The PDK used here is ASAP7 with modified .lib files: the timing, capacitance and power values were changed, while the .lef, .gds and wire RC files are unchanged. All results below are for the modified .lib, and differ from what the original PDK gives.

--- config.mk ---
export PLATFORM = asap7
export DESIGN_NAME = ccr_unit
export DESIGN_NICKNAME = d
export VERILOG_FILES = /design/src/rtl/ccr_unit.sv
export SDC_FILE = /design/constraint.sdc
export NUM_CORES = 1
export LEC_CHECK = 0
export ABC_AREA = 0
export BUFFER_PORTS_ARGS = -buffer_cell BUFx4_ASAP7_75t_R
export CORE_AREA = 1 1 5.1 5.3
export CORNER = TC
export DETAILED_ROUTE_END_ITERATION = 7
export DIE_AREA = 0 0 6.1 6.3
export GPL_TIMING_DRIVEN = 0
export PLACE_DENSITY = 0.84
export SLEW_MARGIN = 10
export SYNTH_ARGS = -nofsm -noshare
export SYNTH_HDL_FRONTEND = slang
export SYNTH_SLANG_ARGS = --single-unit
export TC_NLDM_LIB_FILES = /design/modified/asap7sc7p5t_AO_RVT_TT_nldm_211120.lib /design/modified/asap7sc7p5t_INVBUF_RVT_TT_nldm_220122.lib /design/modified/asap7sc7p5t_OA_RVT_TT_nldm_211120.lib /design/modified/asap7sc7p5t_SIMPLE_RVT_TT_nldm_211120.lib /design/modified/asap7sc7p5t_SEQ_RVT_TT_nldm_220123.lib
--- constraint.sdc ---
# times in ps, capacitances in fF
create_clock -name clk -period 430 [get_ports clk]
set_input_delay 43 -clock clk [delete_from_list [all_inputs] [get_ports clk]]
set_output_delay 43 -clock clk [all_outputs]
set_load 2 [all_outputs]
--- src/rtl/ccr_unit.sv ---
// ccr_unit: condition-code register for the execute stage.
//
// Holds the Z/N/C flags (bit0=Z, bit1=N, bit2=C) produced by the ALU. It also
// implements SETC/CLRC and evaluates JZ/JN/JC, clearing the tested flag when a
// jump is taken. A shadow stack saves the flags on interrupt entry and
// restores them on RTI.
//
// Build option: define CCR_NEST_EN for a 2-deep LIFO shadow stack, which
// allows one nested interrupt. Without it the stack has a single entry and
// shadow_cnt[1] is tied to 0.
//
// Request semantics: setc, clrc, jz/jn/jc, int_save and rti_restore are
// single-cycle strobes with no ready/acknowledge. They are sampled on the
// rising clk edge only when stall=0. While stall=1 they are ignored and all
// state holds. jmp_taken is a pure combinational decision from the registered
// ccr and is never gated by stall.

module ccr_unit #(
  parameter int FLAG_W = 3
) (
  input  logic              clk,
  input  logic              rst,
  input  logic              stall,
  input  logic [FLAG_W-1:0] alu_flags,
  input  logic [FLAG_W-1:0] flag_we,
  input  logic              setc,
  input  logic              clrc,
  input  logic              jz,
  input  logic              jn,
  input  logic              jc,
  input  logic              int_save,
  input  logic              rti_restore,
  input  logic [FLAG_W-1:0] mem_flags_in,
  output logic [FLAG_W-1:0] ccr,
  output logic              jmp_taken,
  output logic [1:0]        shadow_cnt,
  output logic              shadow_ovf
);

  localparam int BIT_Z = 0;
  localparam int BIT_N = 1;
  localparam int BIT_C = 2;

  // Per-flag "jump taken on this flag" vector. A set bit also means the flag
  // is consumed at the next edge.
  logic [FLAG_W-1:0] jump_hit;

  // Restore source: the stack top, or the data-stack flags if the stack is empty.
  logic [FLAG_W-1:0] stack_top;
  logic              stack_empty;

  // A save that coincides with an RTI is dropped, so only the pop happens.
  logic              do_push;
  logic              do_pop;

  logic [FLAG_W-1:0] ccr_next;
  logic              ovf_next;

  assign do_push = int_save & ~rti_restore;
  assign do_pop  = rti_restore & ~stack_empty;

  // Jump decision: OR of the per-flag tests (an illegal multi-hot request ORs).
  always_comb begin
    jump_hit        = '0;
    jump_hit[BIT_Z] = jz & ccr[BIT_Z];
    jump_hit[BIT_N] = jn & ccr[BIT_N];
    jump_hit[BIT_C] = jc & ccr[BIT_C];
    jmp_taken       = |jump_hit;
  end

  // Next flag value. Priority from lowest to highest is jump consume, then
  // flag_we, then setc/clrc on C. rti_restore replaces the whole register.
  always_comb begin
    ccr_next = ccr;
    if (rti_restore) begin
      ccr_next = stack_empty ? mem_flags_in : stack_top;
    end else begin
      for (int i = 0; i < FLAG_W; i++) begin
        if (flag_we[i]) begin
          ccr_next[i] = alu_flags[i];
        end else if (jump_hit[i]) begin
          ccr_next[i] = 1'b0;
        end
      end
      if (setc) begin
        ccr_next[BIT_C] = 1'b1;
      end else if (clrc) begin
        ccr_next[BIT_C] = 1'b0;
      end
    end
  end

  // Flag register. A stall freezes it.
  always_ff @(posedge clk or posedge rst) begin
    if (rst) begin
      ccr <= '0;
    end else if (!stall) begin
      ccr <= ccr_next;
    end
  end

  // Sticky overflow register. Only reset clears it.
  always_ff @(posedge clk or posedge rst) begin
    if (rst) begin
      shadow_ovf <= 1'b0;
    end else if (!stall) begin
      shadow_ovf <= ovf_next;
    end
  end

`ifdef CCR_NEST_EN

  // Two-entry LIFO. stk_old holds the outer interrupt's flags. stk_new holds
  // the nested interrupt's flags and is valid only when the count is 2.
  logic [FLAG_W-1:0] stk_old;
  logic [FLAG_W-1:0] stk_new;
  logic [1:0]        cnt_q;
  logic [FLAG_W-1:0] stk_old_next;
  logic [FLAG_W-1:0] stk_new_next;
  logic [1:0]        cnt_next;

  assign stack_empty = (cnt_q == 2'd0);
  assign stack_top   = (cnt_q == 2'd2) ? stk_new : stk_old;
  assign shadow_cnt  = cnt_q;

  // Stack next state. A push at full drops the oldest entry and shifts.
  always_comb begin
    stk_old_next = stk_old;
    stk_new_next = stk_new;
    cnt_next     = cnt_q;
    ovf_next     = shadow_ovf;
    if (do_pop) begin
      cnt_next = cnt_q - 2'd1;
    end else if (do_push) begin
      case (cnt_q)
        2'd0: begin
          stk_old_next = ccr;
          cnt_next     = 2'd1;
        end
        2'd1: begin
          stk_new_next = ccr;
          cnt_next     = 2'd2;
        end
        default: begin
          stk_old_next = stk_new;
          stk_new_next = ccr;
          cnt_next     = 2'd2;
          ovf_next     = 1'b1;
        end
      endcase
    end
  end

  // Stack registers. A stall freezes them.
  always_ff @(posedge clk or posedge rst) begin
    if (rst) begin
      stk_old <= '0;
      stk_new <= '0;
      cnt_q   <= 2'd0;
    end else if (!stall) begin
      stk_old <= stk_old_next;
      stk_new <= stk_new_next;
      cnt_q   <= cnt_next;
    end
  end

`else

  // Single shadow entry with a valid bit. A push while valid overwrites it.
  logic [FLAG_W-1:0] stk_entry;
  logic              stk_vld;
  logic [FLAG_W-1:0] stk_entry_next;
  logic              stk_vld_next;

  assign stack_empty = ~stk_vld;
  assign stack_top   = stk_entry;
  assign shadow_cnt  = {1'b0, stk_vld};

  // Stack next state.
  always_comb begin
    stk_entry_next = stk_entry;
    stk_vld_next   = stk_vld;
    ovf_next       = shadow_ovf;
    if (do_pop) begin
      stk_vld_next = 1'b0;
    end else if (do_push) begin
      stk_entry_next = ccr;
      stk_vld_next   = 1'b1;
      if (stk_vld) begin
        ovf_next = 1'b1;
      end
    end
  end

  // Stack registers. A stall freezes them.
  always_ff @(posedge clk or posedge rst) begin
    if (rst) begin
      stk_entry <= '0;
      stk_vld   <= 1'b0;
    end else if (!stall) begin
      stk_entry <= stk_entry_next;
      stk_vld   <= stk_vld_next;
    end
  end

`endif

endmodule

--- asap7_excerpts/config.mk ---
# Some lines of asap7/config.mk
# A value set with ?= is a default, which the design's own settings replace.
export DONT_USE_CELLS          = *x1p*_ASAP7* *xp*_ASAP7*
export DONT_USE_CELLS          += SDF* ICG*
export PLACE_DENSITY ?= 0.60
export MIN_ROUTING_LAYER       ?= M2
export MIN_CLK_ROUTING_LAYER   ?= M4
export MAX_ROUTING_LAYER       ?= M7
--- asap7_excerpts/tech.lef ---
# Some lines of asap7/lef/asap7_tech_1x_201209.lef
LAYER M2
  TYPE ROUTING ;
  DIRECTION HORIZONTAL ;
  WIDTH 0.018 ;
  PITCH 0.045 0.036 ;
END M2
LAYER M3
  TYPE ROUTING ;
  DIRECTION VERTICAL ;
  PITCH 0.036 ;
  WIDTH 0.018 ;
END M3
LAYER M4
  TYPE ROUTING ;
  DIRECTION HORIZONTAL ;
  PITCH 0.048 ;
  WIDTH 0.024 ;
END M4
LAYER M5
  TYPE ROUTING ;
  DIRECTION VERTICAL ;
  PITCH 0.048 ;
  WIDTH 0.024 ;
END M5
LAYER M6
  TYPE ROUTING ;
  DIRECTION HORIZONTAL ;
  PITCH 0.064 ;
  WIDTH 0.032 ;
END M6
LAYER M7
  TYPE ROUTING ;
  DIRECTION VERTICAL ;
  PITCH 0.064 ;
  WIDTH 0.032 ;
  TYPE ROUTING ;
  DIRECTION VERTICAL ;
END M7
# Some lines of asap7/lef/asap7sc7p5t_28_R_1x_220121a.lef
SITE asap7sc7p5t
  CLASS CORE ;
  SIZE 0.054 BY 0.270 ;
END asap7sc7p5t
--- asap7_excerpts/setRC.tcl ---
# Some lines of asap7/setRC.tcl
# Resistance in kohm and capacitance in fF, per um of wire. Final timing uses extracted values instead.
set_layer_rc -layer M2 -resistance 4.62311E-02 -capacitance 1.84542E-01
set_layer_rc -layer M3 -resistance 3.63251E-02 -capacitance 1.53955E-01
set_layer_rc -layer M4 -resistance 2.03083E-02 -capacitance 1.89434E-01
set_layer_rc -layer M5 -resistance 1.93005E-02 -capacitance 1.71593E-01
set_layer_rc -layer M6 -resistance 1.18619E-02 -capacitance 1.76146E-01
set_layer_rc -layer M7 -resistance 1.25311E-02 -capacitance 1.47030E-01
set_wire_rc -signal -resistance 3.23151E-02 -capacitance 1.73323E-01
set_wire_rc -clock -resistance 5.13971E-02 -capacitance 1.44549E-01
--- asap7_excerpts/modified/cells.lib ---
/* modified .lib: these are not the original PDK's values */
/* Excerpt of the modified library that the flow read. It holds, for a selection of cell families,
   the type with the most instances after synthesis of run 1. It also covers part of the worst setup
   path after layout of run 1. Delay tables are given for some arcs of that path, cut to the rows
   and columns near its slews and loads. Of an arc's conditions, only those that set its delay on
   the path are kept. Further tables are examples, with their first few index points only. All files
   have the units and conditions of the first. Other cells, attributes and tables are omitted. */
/* /design/modified/asap7sc7p5t_AO_RVT_TT_nldm_211120.lib (modified) */
library (asap7sc7p5t_AO_RVT_TT_nldm_211120) {
  delay_model : table_lookup;
  capacitive_load_unit (1,ff);
  leakage_power_unit : "1pW";
  time_unit : "1ps";
  voltage_unit : "1V";
  nom_voltage : 0.7;
  lu_table_template (delay_template_7x7_x1) {
    variable_1 : input_net_transition;
    variable_2 : total_output_net_capacitance;
  }
  power_lut_template (power_template_7x7_x1) {
    variable_1 : input_transition_time;
    variable_2 : total_output_net_capacitance;
  }
  cell (AO21x1_ASAP7_75t_R) {
    area : 0.08748;
    leakage_power () {
      value : 117.693;
    }
    pin (Y) {
      direction : output;
      function : "(A1 * A2) + (B)";
      internal_power () {
        related_pin : "B";
        when : "(!A1 * !A2)";
        rise_power (power_template_7x7_x1) {
          index_1 ("5, 10");
          index_2 ("0.72, 1.44");
          values ( \
            "0.057611, 0.0599218", \
            "0.0552398, 0.0574201" \
          );
        }
      }
    }
    pin (A1) {
      direction : input;
      capacitance : 0.517103;
      rise_capacitance : 0.517103;
      fall_capacitance : 0.509155;
    }
    pin (A2) {
      direction : input;
      capacitance : 0.530119;
      rise_capacitance : 0.530119;
      fall_capacitance : 0.529737;
    }
    pin (B) {
      direction : input;
      capacitance : 0.530785;
      rise_capacitance : 0.524994;
      fall_capacitance : 0.530785;
    }
  }
  cell (AO222x2_ASAP7_75t_R) {
    area : 0.17496;
    pin (Y) {
      direction : output;
      function : "(A1 * A2) + (B1 * B2) + (C1 * C2)";
      timing () {
        related_pin : "B2";
        timing_sense : positive_unate;
        timing_type : combinational;
        when : "(A1 * !A2 * B1 * C1 * !C2)";
        cell_fall (delay_template_7x7_x1) {
          index_1 ("10, 20, 40");
          index_2 ("1.44, 2.88, 5.76");
          values ( \
            "34.0475, 37.5137, 42.9197", \
            "36.0134, 39.4717, 44.9203", \
            "40.0494, 43.5192, 48.9572" \
          );
        }
      }
    }
    pin (A1) {
      direction : input;
      capacitance : 0.509602;
      rise_capacitance : 0.50291;
      fall_capacitance : 0.509602;
    }
    pin (A2) {
      direction : input;
      capacitance : 0.478639;
      rise_capacitance : 0.478634;
      fall_capacitance : 0.478639;
    }
    pin (B1) {
      direction : input;
      capacitance : 0.50629;
      rise_capacitance : 0.50012;
      fall_capacitance : 0.50629;
    }
    pin (B2) {
      direction : input;
      capacitance : 0.464113;
      rise_capacitance : 0.464113;
      fall_capacitance : 0.462941;
    }
    pin (C1) {
      direction : input;
      capacitance : 0.547904;
      rise_capacitance : 0.547904;
      fall_capacitance : 0.547067;
    }
    pin (C2) {
      direction : input;
      capacitance : 0.507582;
      rise_capacitance : 0.507582;
      fall_capacitance : 0.500894;
    }
  }
}
/* /design/modified/asap7sc7p5t_INVBUF_RVT_TT_nldm_220122.lib (modified) */
library (asap7sc7p5t_INVBUF_RVT_TT_nldm_211120) {
  lu_table_template (delay_template_7x7_x1) {
    variable_1 : input_net_transition;
    variable_2 : total_output_net_capacitance;
  }
  cell (BUFx2_ASAP7_75t_R) {
    area : 0.0729;
    leakage_power () {
      value : 87.3126;
    }
    pin (Y) {
      direction : output;
      function : "A";
    }
    pin (A) {
      direction : input;
      capacitance : 0.539622;
      rise_capacitance : 0.539622;
      fall_capacitance : 0.539572;
    }
  }
  cell (BUFx4_ASAP7_75t_R) {
    area : 0.10206;
    pin (Y) {
      direction : output;
      function : "A";
      timing () {
        related_pin : "A";
        timing_sense : positive_unate;
        timing_type : combinational;
        cell_fall (delay_template_7x7_x1) {
          index_1 ("5, 10, 20");
          index_2 ("2.88, 5.76, 11.52");
          values ( \
            "14.1665, 16.1356, 19.3423", \
            "15.0628, 17.0204, 20.2277", \
            "16.9952, 18.9595, 22.1683" \
          );
        }
      }
    }
    pin (A) {
      direction : input;
      capacitance : 0.544139;
      rise_capacitance : 0.544139;
      fall_capacitance : 0.54398;
    }
  }
  cell (INVx1_ASAP7_75t_R) {
    area : 0.04374;
    leakage_power () {
      value : 28.1373;
    }
    pin (Y) {
      direction : output;
      function : "!A";
      timing () {
        related_pin : "A";
        timing_sense : negative_unate;
        timing_type : combinational;
        cell_fall (delay_template_7x7_x1) {
          index_1 ("10, 20, 40");
          index_2 ("1.44, 2.88");
          values ( \
            "7.01012, 10.2374", \
            "9.22827, 12.6972", \
            "12.2976, 16.9624" \
          );
        }
      }
    }
    pin (A) {
      direction : input;
      capacitance : 0.564134;
      rise_capacitance : 0.564134;
      fall_capacitance : 0.563879;
    }
  }
}
/* /design/modified/asap7sc7p5t_OA_RVT_TT_nldm_211120.lib (modified) */
library (asap7sc7p5t_OA_RVT_TT_nldm_211120) {
  lu_table_template (delay_template_7x7_x1) {
    variable_1 : input_net_transition;
    variable_2 : total_output_net_capacitance;
  }
  cell (OA21x2_ASAP7_75t_R) {
    area : 0.10206;
    leakage_power () {
      value : 135.145;
    }
    pin (Y) {
      direction : output;
      function : "(A1 * B) + (A2 * B)";
      timing () {
        related_pin : "A1";
        timing_sense : positive_unate;
        timing_type : combinational;
        cell_rise (delay_template_7x7_x1) {
          index_1 ("5, 10");
          index_2 ("1.44, 2.88");
          values ( \
            "20.6142, 24.2184", \
            "22.1006, 25.7024" \
          );
        }
      }
    }
    pin (A1) {
      direction : input;
      capacitance : 0.443747;
      rise_capacitance : 0.437716;
      fall_capacitance : 0.443747;
    }
    pin (A2) {
      direction : input;
      capacitance : 0.467913;
      rise_capacitance : 0.467139;
      fall_capacitance : 0.467913;
    }
    pin (B) {
      direction : input;
      capacitance : 0.458123;
      rise_capacitance : 0.458123;
      fall_capacitance : 0.452089;
    }
  }
}
/* /design/modified/asap7sc7p5t_SIMPLE_RVT_TT_nldm_211120.lib (modified) */
library (asap7sc7p5t_SIMPLE_RVT_TT_nldm_211120) {
  lu_table_template (delay_template_7x7_x1) {
    variable_1 : input_net_transition;
    variable_2 : total_output_net_capacitance;
  }
  power_lut_template (power_template_7x7_x1) {
    variable_1 : input_transition_time;
    variable_2 : total_output_net_capacitance;
  }
  cell (AND3x1_ASAP7_75t_R) {
    area : 0.08748;
    leakage_power () {
      value : 63.4788;
    }
    pin (Y) {
      direction : output;
      function : "(A * B * C)";
      timing () {
        related_pin : "A";
        timing_sense : positive_unate;
        timing_type : combinational;
        cell_rise (delay_template_7x7_x1) {
          index_1 ("5, 10");
          index_2 ("0.72, 1.44");
          values ( \
            "19.7129, 23.117", \
            "20.8791, 24.3258" \
          );
        }
      }
    }
    pin (A) {
      direction : input;
      capacitance : 0.424624;
      rise_capacitance : 0.424153;
      fall_capacitance : 0.424624;
    }
    pin (B) {
      direction : input;
      capacitance : 0.398171;
      rise_capacitance : 0.398171;
      fall_capacitance : 0.389593;
    }
    pin (C) {
      direction : input;
      capacitance : 0.397649;
      rise_capacitance : 0.397649;
      fall_capacitance : 0.388279;
    }
  }
  cell (NAND2x1_ASAP7_75t_R) {
    area : 0.08748;
    leakage_power () {
      value : 52.9166;
    }
    pin (Y) {
      direction : output;
      function : "(!A) + (!B)";
      timing () {
        related_pin : "A";
        timing_sense : negative_unate;
        timing_type : combinational;
        cell_rise (delay_template_7x7_x1) {
          index_1 ("5, 10, 20");
          index_2 ("0.72, 1.44");
          values ( \
            "5.49986, 7.07089", \
            "6.40902, 8.03162", \
            "8.34787, 9.93989" \
          );
        }
      }
      internal_power () {
        related_pin : "B";
        rise_power (power_template_7x7_x1) {
          index_1 ("5, 10, 20");
          index_2 ("0.72, 1.44");
          values ( \
            "0.197773, 0.20564", \
            "0.189992, 0.196156", \
            "0.182295, 0.186985" \
          );
        }
      }
    }
    pin (A) {
      direction : input;
      capacitance : 0.940674;
      rise_capacitance : 0.940674;
      fall_capacitance : 0.906272;
    }
    pin (B) {
      direction : input;
      capacitance : 0.940814;
      rise_capacitance : 0.939401;
      fall_capacitance : 0.940814;
    }
  }
  cell (NOR2x1_ASAP7_75t_R) {
    area : 0.08748;
    leakage_power () {
      value : 55.8027;
    }
    pin (Y) {
      direction : output;
      function : "(!A * !B)";
      timing () {
        related_pin : "A";
        timing_sense : negative_unate;
        timing_type : combinational;
        cell_rise (delay_template_7x7_x1) {
          index_1 ("5, 10");
          index_2 ("0.72, 1.44");
          values ( \
            "8.73638, 11.3774", \
            "10.1517, 12.8136" \
          );
        }
      }
    }
    pin (A) {
      direction : input;
      capacitance : 1.02139;
      rise_capacitance : 0.983018;
      fall_capacitance : 1.02139;
    }
    pin (B) {
      direction : input;
      capacitance : 1.03752;
      rise_capacitance : 1.03752;
      fall_capacitance : 1.035;
    }
  }
  cell (OR3x1_ASAP7_75t_R) {
    area : 0.08748;
    leakage_power () {
      value : 101.75;
    }
    pin (Y) {
      direction : output;
      function : "(A) + (B) + (C)";
      timing () {
        related_pin : "A";
        timing_sense : positive_unate;
        timing_type : combinational;
        cell_rise (delay_template_7x7_x1) {
          index_1 ("5, 10");
          index_2 ("0.72, 1.44");
          values ( \
            "6.65235, 8.1825", \
            "7.4902, 9.01745" \
          );
        }
      }
    }
    pin (A) {
      direction : input;
      capacitance : 0.615169;
      rise_capacitance : 0.615169;
      fall_capacitance : 0.612988;
    }
    pin (B) {
      direction : input;
      capacitance : 0.575184;
      rise_capacitance : 0.563413;
      fall_capacitance : 0.575184;
    }
    pin (C) {
      direction : input;
      capacitance : 0.575482;
      rise_capacitance : 0.562612;
      fall_capacitance : 0.575482;
    }
  }
  cell (TIEHIx1_ASAP7_75t_R) {
    area : 0.04374;
    leakage_power () {
      value : 0.859296;
    }
    pin (H) {
      direction : output;
      function : "1";
    }
  }
}
/* /design/modified/asap7sc7p5t_SEQ_RVT_TT_nldm_220123.lib (modified) */
library (asap7sc7p5t_SEQ_RVT_TT_nldm_220123) {
  lu_table_template (delay_template_7x7) {
    variable_1 : input_net_transition;
    variable_2 : total_output_net_capacitance;
  }
  power_lut_template (passive_power_template_7x1) {
    variable_1 : input_transition_time;
  }
  cell (DFFASRHQNx1_ASAP7_75t_R) {
    area : 0.37908;
    leakage_power () {
      value : 176.019;
    }
    pin (QN) {
      direction : output;
      function : "IQN";
      timing () {
        related_pin : "CLK";
        timing_sense : non_unate;
        timing_type : rising_edge;
        cell_rise (delay_template_7x7) {
          index_1 ("5, 10");
          index_2 ("0.72, 1.44, 2.88");
          values ( \
            "37.4388, 41.225, 47.4512", \
            "38.6978, 42.4828, 48.7132" \
          );
        }
      }
    }
    pin (CLK) {
      direction : input;
      capacitance : 0.374948;
      rise_capacitance : 0.374948;
      fall_capacitance : 0.373488;
      internal_power () {
        when : "(!D * !RESETN * !SETN * !QN)";
        rise_power (passive_power_template_7x1) {
          index_1 ("5, 10");
          values ( \
            "0.173559, 0.17167" \
          );
        }
      }
    }
    pin (D) {
      direction : input;
      capacitance : 0.45496;
      rise_capacitance : 0.45496;
      fall_capacitance : 0.452592;
    }
    pin (RESETN) {
      direction : input;
      capacitance : 0.59923;
      rise_capacitance : 0.59923;
      fall_capacitance : 0.597232;
    }
    pin (SETN) {
      direction : input;
      capacitance : 0.874355;
      rise_capacitance : 0.872564;
      fall_capacitance : 0.874355;
    }
    ff (IQN,IQNN) {
      clear : "!SETN";
      clocked_on : "CLK";
      next_state : "!D";
      preset : "!RESETN";
    }
  }
}
(results with the modified .lib)
**Use of the excerpt's cells after synthesis of run 1**

Cells by type:

| cell | number | area of all instances (um^2) |
|---|---|---|
| DFFASRHQNx1 | 8 | 3.033 |
| AO21x1 | 8 | 0.700 |
| INVx1 | 8 | 0.350 |
| NAND2x1 | 5 | 0.437 |
| OA21x2 | 4 | 0.408 |
| OR3x1 | 3 | 0.262 |
| AND3x1 | 2 | 0.175 |
| NOR2x1 | 2 | 0.175 |
| BUFx2 | 2 | 0.146 |
| AO222x2 | 1 | 0.175 |
| TIEHIx1 | 1 | 0.044 |
| other types (9) | 13 | 1.385 |
| all cells | 57 | 7.290 |

**Cell delays on the worst setup path of the routed design of run 1**

Loads are pin plus wire capacitance. Wire resistance can move a delay away from a plain table lookup.

- Path kind: register to output
- Clock arrival at the launching flip-flop: 18.8 ps

Arc by arc:

| cell | pins | edge in and out | input wire delay (ps) | slew at the input (ps) | load capacitance (fF) | arc delay (ps) |
|---|---|---|---|---|---|---|
| DFFASRHQNx1 | CLK->QN | rise->rise | 0.0 | 7.5 | 1.99 | 44.1 |
| INVx1 | A->Y | rise->fall | 0.2 | 23.3 | 2.01 | 11.1 |
| AO222x2 | B2->Y | fall->fall | 0.1 | 13.3 | 0.65 | 32.8 |
| BUFx4 | A->Y | fall->fall | 0.1 | 9.9 | 2.13 | 14.5 |

- Data arrival time: 121.9 ps
- Required time: 387.0 ps
- Path slack: 265.1 ps

(results with the modified .lib)
==> results of run 1 <==
how the worst min path moves through the flow:
stage | startpoint | endpoint | slack, ps | cells past startpoint
2_1_floorplan | rst | ccr[0]$_DFFE_PP0P_ | 38 | 1
3_3_place_gp | shadow_ovf$_DFFE_PP0P_ | shadow_ovf$_DFFE_PP0P_ | 40 | 1
3_5_place_dp | shadow_ovf$_DFFE_PP0P_ | shadow_ovf$_DFFE_PP0P_ | 41 | 1
4_1_cts | rst | ccr[0]$_DFFE_PP0P_ | 33 | 2
5_1_grt | rst | ccr[0]$_DFFE_PP0P_ | 36 | 2
6_report | rst | ccr[0]$_DFFE_PP0P_ | 33 | 2
final cells by class:
class / instances / area, um^2
Inverter: 10 / 0.481
Tap cell: 30 / 0.875
Sequential cell: 8 / 3.03
Fill cell: 102 / 5.26
Clock buffer: 3 / 0.219
Timing Repair Buffer: 24 / 2.45
Tie cell: 9 / 0.394
Buffer: 3 / 0.292
Multi-Input combinational cell: 34 / 3.40
layer usage:
layer  share of wire (%)  up-vias  wire length (um)  global-route usage (%)
M5                    10        0                17                    4.46
M3                    49       45                80                    11.5
M4                   8.0       18                13                    2.29
M2                    31      324                51                    10.4
M6                     0        0                 0                       0
M1                     -      248                 -                       -
M7                     0        -                 0                       0
flip-flops by register name, summed over array words and instances (netlist names):
register / cells
ccr: 3
stack_top: 3
shadow_ovf: 1
stk_vld: 1
power groups by stage:
stage / clock network (mW) / logic (mW) / registers [mW]
floorplan: 0 / 0.0129 / 0.0174
global placement: 0 / 0.0213 / 0.0177
detailed placement: 0 / 0.0216 / 0.0177
CTS: 0.0120 / 0.0217 / 0.0177
global route: 0.0126 / 0.0228 / 0.0179
finish: 0.0120 / 0.0215 / 0.0177
stage by stage:
step                hold WS (ps)  instance area [um^2]  std cells  power [mW]
floorplan                   37.5                  7.60         64      0.0304
global placement            40.0                  10.9        118      0.0391
detailed placement          40.8                  10.9        118      0.0394
CTS                         33.3                  11.1        121      0.0514
global route                35.7                  11.1        121      0.0533
finish                      33.0                  11.1        121      0.0512
logic make-up (layout without fill, tap and decap cells):
kind of cell           Yosys count  in the layout  share of synthesized area [%]
AOI/OAI and AO/OA               20             20                           28.8
buffers and inverters           13             40                           10.6
DFF                              8              8                           41.6
other                            2              9                           1.20
and+or+nand+nor                 14             14                           17.8
cells in the final DEF (no fill, tap or decap):
master,n
BUFx4,24
INVx1,8
AO21x1,8
DFFASRHQNx1,8
TIEHIx1,8
NAND2x1,5
BUFx2,5
OA21x2,4
OR3x1,3
OA211x2,3
AOI21x1,3
NOR2x1,2
AND3x1,2
INVx2,1
BUFx6f,1
OAI21x1,1
INVx3,1
OR4x1,1
NOR2x2,1
AO222x2,1
TIELOx1,1
cell usage after synthesis:
library cell | count | area, um^2
OR4x1 | 1 | 0.102
NOR2x2 | 1 | 0.146
AO222x2 | 1 | 0.175
OAI21x1 | 1 | 0.117
BUFx6f | 1 | 0.146
TIELOx1 | 1 | 0.0437
INVx1 | 8 | 0.350
OA21x2 | 4 | 0.408
NAND2x1 | 5 | 0.437
OR3x1 | 3 | 0.262
AND3x1 | 2 | 0.175
OA211x2 | 3 | 0.350
AOI21x1 | 3 | 0.350
NOR2x1 | 2 | 0.175
TIEHIx1 | 1 | 0.0437
INVx3 | 1 | 0.0729
INVx2 | 1 | 0.0583
AO21x1 | 8 | 0.700
DFFASRHQNx1 | 8 | 3.03
BUFx2 | 2 | 0.146
worst max-delay path, stage by stage, from the launching register on:
cell         delay [ps]
DFFASRHQNx1          44
INVx1                11
AO222x2              33
BUFx4                14
==> out/qor.yml, run 1 <==
status: "completed"
cts_tree: "done"
combPwrFrac_pct: 42.0
vias: 635
r2r_end: "ccr[2]$_DFFE_PP0P_"
clock-sinks: 8
finalClockSkew_ps: 1.04
rsz0062_at_grt: "false"
fin_crit_sh_pct: 38.4
die_x_um: 6.10
clk_path_buf_depth: 2
ant_nets: 0
p_switching_mw: 0.0190
dp_slack_ps: 273
powerDensity_nw_per_um2: 4600
via_per_inst: 5.25
clk_pin_slew_worst_paths_ps: 8
die_h_um: 6.30
layout-drive-gt1-share_pct: 45.1
synth_area_per_cell_um2: 0.128
crit_start: "ccr[1]$_DFFE_PP0P_"
cp-start-kind: "flop"
swShare_pct: 37.1
hold_buffers: 0
cts_root_buf: "BUFx2"
grt_max_degree: 9
reg2reg_from: "stk_vld$_DFFE_PP0P_"
setup_tns_ps: 0
diodes: 0
cts_resized: 0
dp_hpwl_um: 141
synth.ff_latch_count: 8
cp_max_fo: 3
r2r_setup_slack_ps: 284
gp_congestion: 0.472
synth_warnings: 1
layout_setup_ws_ps: 265
hp-class: "primary input to async pin"
fin_nets: 112
grt_pass1_vias: 668
worstMarginPinSlew_ps: 38.8
power.leakage_nw: 5.65
fin_crit_ps: 165
finish.utilization_pct: 67.9
avgRoutedWirePerCell_um: 1.34
ir_drop_mv: 1.05
start_util_pct: 44.4
slew_headroom_pct: 87.9
cts_made_buffers: 3
area_growth_pct: 52.8
syn_inst: 57
clock.fmax_ghz: 6.06
drt_pre_antenna_iters: 2
grt_pass1_wl_um: 271
synth_cell_types: 20
ys_seq_area_share_pct: 41.6
final-setup-viol-count: 0
internal_power_mw: 0.0322
cts_setup_buffers: 0
seqPwrFrac_pct: 34.5
drc: 0
drt_iter0_drc: 7
grt.overflow.total: 0
rows: 15
clkPwrFrac_pct: 23.5
cap_violations: 0
critPathKind: "flop to output port"
finalWirelength_um: 162
arrival_ps: 122
fp.coreArea_um2: 16.4
drv_slew: 0
portBuffers: 24
cp-endpoint: "jmp_taken"
htree_levels: 1
grt_usage_pct: 5.83
die_area_um2: 38.4
clk_latency_ps: 19
reg2reg_depth: 5
cp-end-kind: "output port"
cp_data_required_time_ps: 387
ios: 26
hold_violations: 0
syn_area_um2: 7.29
(Power assumes the default switching activity.)
==> inputs of run 2 (changes only) <==
Settings changed: ABC_AREA 0 to 1, CORE_AREA 1 1 5.1 5.3 to default, CORE_UTILIZATION from default to 48, DIE_AREA 0 0 6.1 6.3 to default, PLACE_DENSITY 0.84 to 0.86.
Clock period 430 ps to 170 ps, I/O delays scaled along.
(results with the modified .lib)
==> run 2 against run 1 <==
  * Sequential share of layout area down 3.0 points
  * Count of clock-buffer cells in the layout unchanged
  * Critical path type unchanged
  * First-iteration DRC count up 29%
  * Clock skew down 0.090 ps
  * Critical path depth up 2
  * Global-route usage down 0.44 points
==> out/qor.yml, run 2 <==
rsz0062_at_grt: "false"  # unchanged
die_area_um2: 39.3  # was 38.4 um^2
cp_slowest_cell: "DFFASRHQNx1"  # unchanged
layout_setup_ws_ps: 34.4  # was 265 ps
ys_seq_area_share_pct: 34.6  # was 41.6%
clkPwrFrac_pct: 21.8  # was 23.5%
cpPeakStageDelay_ps: 46  # was 44 ps
cp_max_fo: 3  # unchanged
yosysMostFrequentCell: "NAND2x1"
setup_tns_ps: 0  # unchanged
crit_chain: "INVx1, AO22x1, INVx1, NAND2x1, BUFx4"  # was INVx1, AO222x2, BUFx4
synth_cell_types: 16  # was 20
portBuffers: 23  # was 24
critPathKind: "flop to output port"  # unchanged
die_h_um: 6.27  # was 6.30 um
yosys.area.top_type_share_pct: 34.6  # was 41.6%
status: "completed"  # unchanged
area_growth_pct: 42.8  # was 52.8%
fin_nets: 129  # was 112
synthArstFlopShare_pct: 100  # unchanged
syn_area_um2: 8.76  # was 7.29 um^2
drc: 0  # unchanged
yosys-top-cells-count: "NAND2x1 (21), INVx1 (15), DFFASRHQNx1 (8), NAND3x1 (5), OR3x1 (5)"  # was AO21x1 (8), DFFASRHQNx1 (8), INVx1 (8), NAND2x1 (5), OA21x2 (4)
seqPwrFrac_pct: 31.5  # was 34.5%
cts_root_buf: "BUFx2"  # unchanged
synth.ff_latch_count: 8  # unchanged
grt_usage_pct: 5.38  # was 5.83%
path_depth: 5  # was 3
clk_latency_ps: 19  # about the same
synth_area_per_cell_um2: 0.117  # was 0.128 um^2
ir_drop_mv: 3.76  # was 1.05 mV
cap_violations: 0  # unchanged
ios: 26  # unchanged
ys_top_cells_by_area: "DFFASRHQNx1 (35%), NAND2x1 (21%), NAND3x1 (9.2%)"  # was DFFASRHQNx1 (42%), AO21x1 (9.6%), NAND2x1 (6.0%)
synth.largest_area_cell: "DFFASRHQNx1"  # unchanged
clk_pin_slew_worst_paths_ps: 7  # was 8 ps
cts_setup_buffers: 0  # unchanged
mostFrequentLayoutCells: "BUFx4 (23), NAND2x1 (21), INVx1 (15), DFFASRHQNx1 (8), TIEHIx1 (8)"  # was BUFx4 (24), INVx1 (8), AO21x1 (8), DFFASRHQNx1 (8), TIEHIx1 (8)
clk_path_buf_depth: 2  # unchanged
drv_slew: 0  # unchanged
cp-start-kind: "flop"  # unchanged
avgRoutedWirePerCell_um: 1.08  # was 1.34 um
grt.overflow.total: 0  # unchanged
grt_pass1_vias: 723  # was 668
fin_crit_ps: 136
final_common_cell: "BUFx4"  # unchanged
reg2reg_depth: 6  # was 5
crit_top_cell: "INVx1"
cts_tree: "done"  # unchanged
dp_hpwl_um: 132  # was 141 um
clock-sinks: 8  # unchanged
cp_data_required_time_ps: 153  # was 387 ps
arrival_ps: 119  # was 122 ps
finalWirelength_um: 149  # was 162 um
vias: 655  # was 635
rows: 15  # unchanged
die_x_um: 6.27  # was 6.10 um
swShare_pct: 41.0  # was 37.1%
syn_inst: 75  # was 57
fin_crit_sh_pct: 79.8
p_switching_mw: 0.0563  # was 0.0190 mW
reg2reg_from: "stk_vld$_DFFE_PP0P_"  # unchanged
diodes: 0  # unchanged
via_per_inst: 4.75  # was 5.25
cts_made_buffers: 3  # unchanged
fp.coreArea_um2: 17.1  # was 16.4 um^2
internal_power_mw: 0.0810  # was 0.0322 mW
grt_pass1_wl_um: 277  # was 271 um
hold_buffers: 0  # unchanged
design_area_um2: 12.5  # was 11.1 um^2
crit_start: "ccr[1]$_DFFE_PP0P_"  # unchanged
drt_pre_antenna_iters: 2  # unchanged
htree_levels: 1  # unchanged
placed_area_um2: 12.3  # was 10.9 um^2
synth_flop_cell: "DFFASRHQNx1"  # unchanged
powerDensity_nw_per_um2: 11000  # was 4600 nW/um^2
grt_max_degree: 11  # was 9
hp-class: "primary input to async pin"  # unchanged
combPwrFrac_pct: 46.6  # was 42.0%
finish.utilization_pct: 73.3  # was 67.9%
r2r_end: "ccr[2]$_DFFE_PP0P_"  # unchanged
hold_violations: 0  # unchanged
synth_warnings: 1  # unchanged
ant_nets: 0  # unchanged
drt_iter0_drc: 9  # was 7
cp-endpoint: "jmp_taken"  # unchanged
final_cells: 138  # was 121
power.leakage_nw: 5.83  # was 5.65 nW
critPathBufInv: 3  # was 2
worstMarginPinSlew_ps: 38.5  # was 38.8 ps
finalClockSkew_ps: 0.947  # was 1.04 ps
crit_family: "flip-flops"  # unchanged
start_util_pct: 51.4  # was 44.4%
slew_headroom_pct: 88.0  # was 87.9%
layout-drive-gt1-share_pct: 33.3  # was 45.1%
cp-end-kind: "output port"  # unchanged
dp_slack_ps: 53.9  # was 273 ps
cts_resized: 0  # unchanged
dp_cells: 135  # was 118
final-setup-viol-count: 0  # unchanged
r2r_setup_slack_ps: 54  # was 284 ps
clock.fmax_ghz: 7.38
gp_congestion: 0.496  # was 0.472
run 2: worst min-delay path by stage:
| stage | depth (start not counted) | slack (ps) | endpoint | start |
|---|---|---|---|---|
| 2_1_floorplan | 1 | 12 | ccr[0]$_DFFE_PP0P_ | rst |
| 3_3_place_gp | 2 | 27 | stack_top[2]$_DFFE_PP0P_ | rst |
| 3_5_place_dp | 2 | 27 | ccr[2]$_DFFE_PP0P_ | rst |
| 4_1_cts | 2 | 7 | ccr[2]$_DFFE_PP0P_ | rst |
| 5_1_grt | 2 | 9 | ccr[2]$_DFFE_PP0P_ | rst |
| 6_report | 2 | 7 | ccr[2]$_DFFE_PP0P_ | rst |
run 2: logic make-up (layout without fill, tap and decap cells):
kind of cell           Yosys count  count (layout)  share of synthesized area (%)
buffers and inverters           21              47                           13.8
and+or+nand+nor                 36              36                           40.8
DFF                              8               8                           34.6
other                            2               9                          0.998
AOI/OAI and AO/OA                8               8                           9.82
run 2: final cells by class:
class	count	area, um^2
flip-flops and latches	8	3.03
clock buffers	3	0.219
multi-input cells	44	4.43
plain buffers	4	0.437
repair buffers	23	2.35
fillers	98	4.55
well taps	30	0.875
inverters	17	0.773
tie cells	9	0.394
run 2: per-layer routing:
metal	track usage, %	wire [um]	vias up
M6	0	0	0
M4	2.27	15	13
M1	-	-	278
M7	0	0	-
M3	9.77	66	38
M5	4.21	12	0
M2	10.5	54	326
run 2: per-stage QoR:
stage	power [mW]	hold WS, ps
2_1_floorplan	0.0856	11.5
5_1_grt	0.144	9.40
3_3_place_gp	0.106	26.7
6_report	0.137	6.71
4_1_cts	0.138	7.16
3_5_place_dp	0.108	26.9
run 2: power by group through the flow:
stage / registers, mW / logic, mW / clock network (mW)
detailed placement: 0.0437 / 0.0642 / 0
global route: 0.0440 / 0.0680 / 0.0323
global placement: 0.0436 / 0.0629 / 0
finish: 0.0433 / 0.0640 / 0.0300
floorplan: 0.0425 / 0.0431 / 0
CTS: 0.0434 / 0.0644 / 0.0306
==> inputs of run 3 (changes only) <==
Settings changed: ABC_AREA 1 to 0, CORE_UTILIZATION 48 to 41, PLACE_DENSITY 0.86 to 0.82.
Clock period 170 ps to 110 ps, I/O delays scaled along.
(results with the modified .lib)
==> run 3 against run 2 <==
  * Critical path depth unchanged
  * Count of clock-buffer cells in the layout unchanged
  * Clock power increased by 59%
  * The run now ends with negative setup slack unresolved
  * Highest routed layer unchanged
  * Non-clock buffer count increased by 9
  * Power increased by 69%
  * Setup slack got worse by 68 ps
  * Largest cell class is now non-clock buffers
  * Worst hold slack got worse by 4.9 ps
  * Combinational power increased by 78%
==> out/qor.yml, run 3 (synthesized netlist as in run 1, its figures left out) <==
critPathKind: "flop to flop"  # was flop to output port
finalClockSkew_ps: 0.483  # was 0.947 ps
clock-sinks: 8  # unchanged
die_x_um: 6.22  # was 6.27 um
clk_pin_slew_worst_paths_ps: 7  # about the same
vias: 686  # was 655
powerDensity_nw_per_um2: 18800  # was 11000 nW/um^2
cp_slowest_cell: "DFFASRHQNx1"  # unchanged
die_h_um: 6.22  # was 6.27 um
combPwrFrac_pct: 49.1  # was 46.6%
diodes: 0  # unchanged
grt_max_degree: 9  # was 11
critPathBufInv: 1  # was 3
clkPwrFrac_pct: 20.5  # was 21.8%
ant_nets: 0  # unchanged
p_total_mw: 0.232  # was 0.137 mW
grt_usage_pct: 6.48  # was 5.38%
fp.coreArea_um2: 16.8  # was 17.1 um^2
r2r_setup_slack_ps: -33  # was 54 ps
mostFrequentLayoutCells: "BUFx4 (20), AO21x1 (8), BUFx3 (8), DFFASRHQNx1 (8), TIEHIx1 (8)"  # was BUFx4 (23), NAND2x1 (21), INVx1 (15), DFFASRHQNx1 (8), TIEHIx1 (8)
ios: 26  # unchanged
setup_tns_ps: -117  # was 0 ps
violations: "negative setup slack"
seq_area_um2: 3.03  # unchanged
finalWirelength_um: 189  # was 149 um
grt_pass1_vias: 714  # was 723
cpPeakStageDelay_ps: 41  # was 46 ps
portBuffers: 24  # was 23
arrival_ps: 149  # was 119 ps
fin_nets: 121  # was 129
drt_iter0_drc: 12  # was 9
p_switching_mw: 0.0860  # was 0.0563 mW
gp_congestion: 0.473  # was 0.496
cts_tree: "done"  # unchanged
drc: 0  # unchanged
fillCellCount: 94  # was 98
status: "finished with violations"  # was completed
fin_crit_sh_pct: 130
via_per_inst: 5.28  # was 4.75
cp_data_required_time_ps: 116  # was 153 ps
power.leakage_nw: 6.73  # was 5.83 nW
rows: 15  # unchanged
multi_input_area_um2: 3.51  # was 4.43 um^2
swShare_pct: 37.1  # was 41.0%
seqPwrFrac_pct: 30.3  # was 31.5%
final_common_cell: "BUFx4"  # unchanged
cap_violations: 0  # unchanged
layout_setup_ws_ps: -33.4  # was 34.4 ps
dp_cells: 118  # was 135
cp_max_fo: 3  # unchanged
hp-class: "primary input to async pin"  # unchanged
start_util_pct: 43.3  # was 51.4%
hold_slack_ps: 1.81  # was 6.71 ps
final_cells: 130  # was 138
cp-start-kind: "flop"  # unchanged
clock.fmax_ghz: 6.97
internal_power_mw: 0.146  # was 0.0810 mW
crit_family: "compound AO/OA/AOI/OAI gates"  # was flip-flops
layout-drive-gt1-share_pct: 53.0  # was 33.3%
cp-end-kind: "flop"  # was output port
crit_chain: "BUFx6f, NAND2x1, OA211x2, OA211x2, NOR2x2"  # was INVx1, AO22x1, INVx1, NAND2x1, BUFx4
clk_latency_ps: 19  # about the same
drt_pre_antenna_iters: 2  # unchanged
final-setup-viol-count: 7  # was 0
hold_violations: 0  # unchanged
cts_root_buf: "BUFx2"  # unchanged
htree_levels: 1  # unchanged
clk_path_buf_depth: 2  # unchanged
finish.utilization_pct: 73.3  # unchanged
drv_slew: 0  # unchanged
grt.overflow.total: 0  # unchanged
slew_headroom_pct: 87.2  # was 88.0%
avgRoutedWirePerCell_um: 1.45  # was 1.08 um
area_growth_pct: 69.4  # was 42.8%
grt_pass1_wl_um: 291  # was 277 um
fin_crit_ps: 143
rsz0062_at_grt: "true"  # was false
die_area_um2: 38.6  # was 39.3 um^2
crit_top_cell: "OA211x2"  # was INVx1
cts_made_buffers: 3  # unchanged
worstMarginPinSlew_ps: 41.0  # was 38.5 ps
ir_drop_mv: 6.01  # was 3.76 mV
dp_hpwl_um: 143  # was 132 um
run 3: changes by cell type in the layout (fill, tap and decap cells not counted), moves of 4 or more:
cell	delta
AO21x1	+5
BUFx3	+8
BUFx6f	+4
INVx1	-8
NAND2x1	-16
NAND3x1	-5
OA21x2	+4
run 3: worst register-to-register path, stage by stage, from the launching register on:
cell         delay, ps
DFFASRHQNx1         41
BUFx6f              10
NAND2x1              4
OA211x2             31
OA211x2             35
NOR2x2               9
run 3: area by class of cell:
cell class              instances  area share (%)
plain buffers                   3            2.48
clock buffers                   3            1.77
inverters                      10            4.13
multi-input cells              34            28.5
flip-flops and latches          8            24.6
well taps                      30            7.08
tie cells                       9            3.19
repair buffers                 33            28.3
run 3: power groups by stage:
stage,logic [mW],clock network (mW),registers (mW)
global placement,0.0833,0,0.0694
detailed placement,0.0844,0,0.0698
CTS,0.0971,0.0480,0.0686
floorplan,0.0505,0,0.0682
global route,0.119,0.0505,0.0709
finish,0.114,0.0476,0.0703
run 3: metal layers:
metal	routed length (um)	share of wire, %	up-vias	GRT usage (%)
M1	-	-	266	-
M2	52	28	352	11.4
M3	96	51	47	12.7
M4	19	10	21	3.24
M5	21	11	0	4.63
M6	0	0	0	0
M7	0	0	-	0
run 3: worst paths after layout:
| check | start | to | cells after the start |
|---|---|---|---|
| min in group clk | stall | stk_vld$_DFFE_PP0P_ | 2 |
| max in group asynchronous | rst | stack_top[2]$_DFFE_PP0P_ | 2 |
| worst max-delay path | stk_vld$_DFFE_PP0P_ | ccr[2]$_DFFE_PP0P_ | 5 |
| worst min-delay path | rst | stk_vld$_DFFE_PP0P_ | 2 |
| worst min register to register | shadow_ovf$_DFFE_PP0P_ | shadow_ovf$_DFFE_PP0P_ | 1 |
| worst max register to register | stk_vld$_DFFE_PP0P_ | ccr[2]$_DFFE_PP0P_ | 5 |
run 3: repair_timing:
item                                    CTS  global route
setup buffers                             5             5
hold buffers                              0             0
gates cloned                              0             0
gates resized for setup                   3            12
endpoints found under the setup margin    5             7
pin swaps                                 2             0
run 3: through the flow:
step	cell area (um^2)	setup WS, ps
detailed placement	10.9	-36.3
CTS	11.6	-34.7
global route	12.3	-37.5
floorplan	7.60	-31.8
finish	12.3	-33.4
global placement	10.9	-33.8
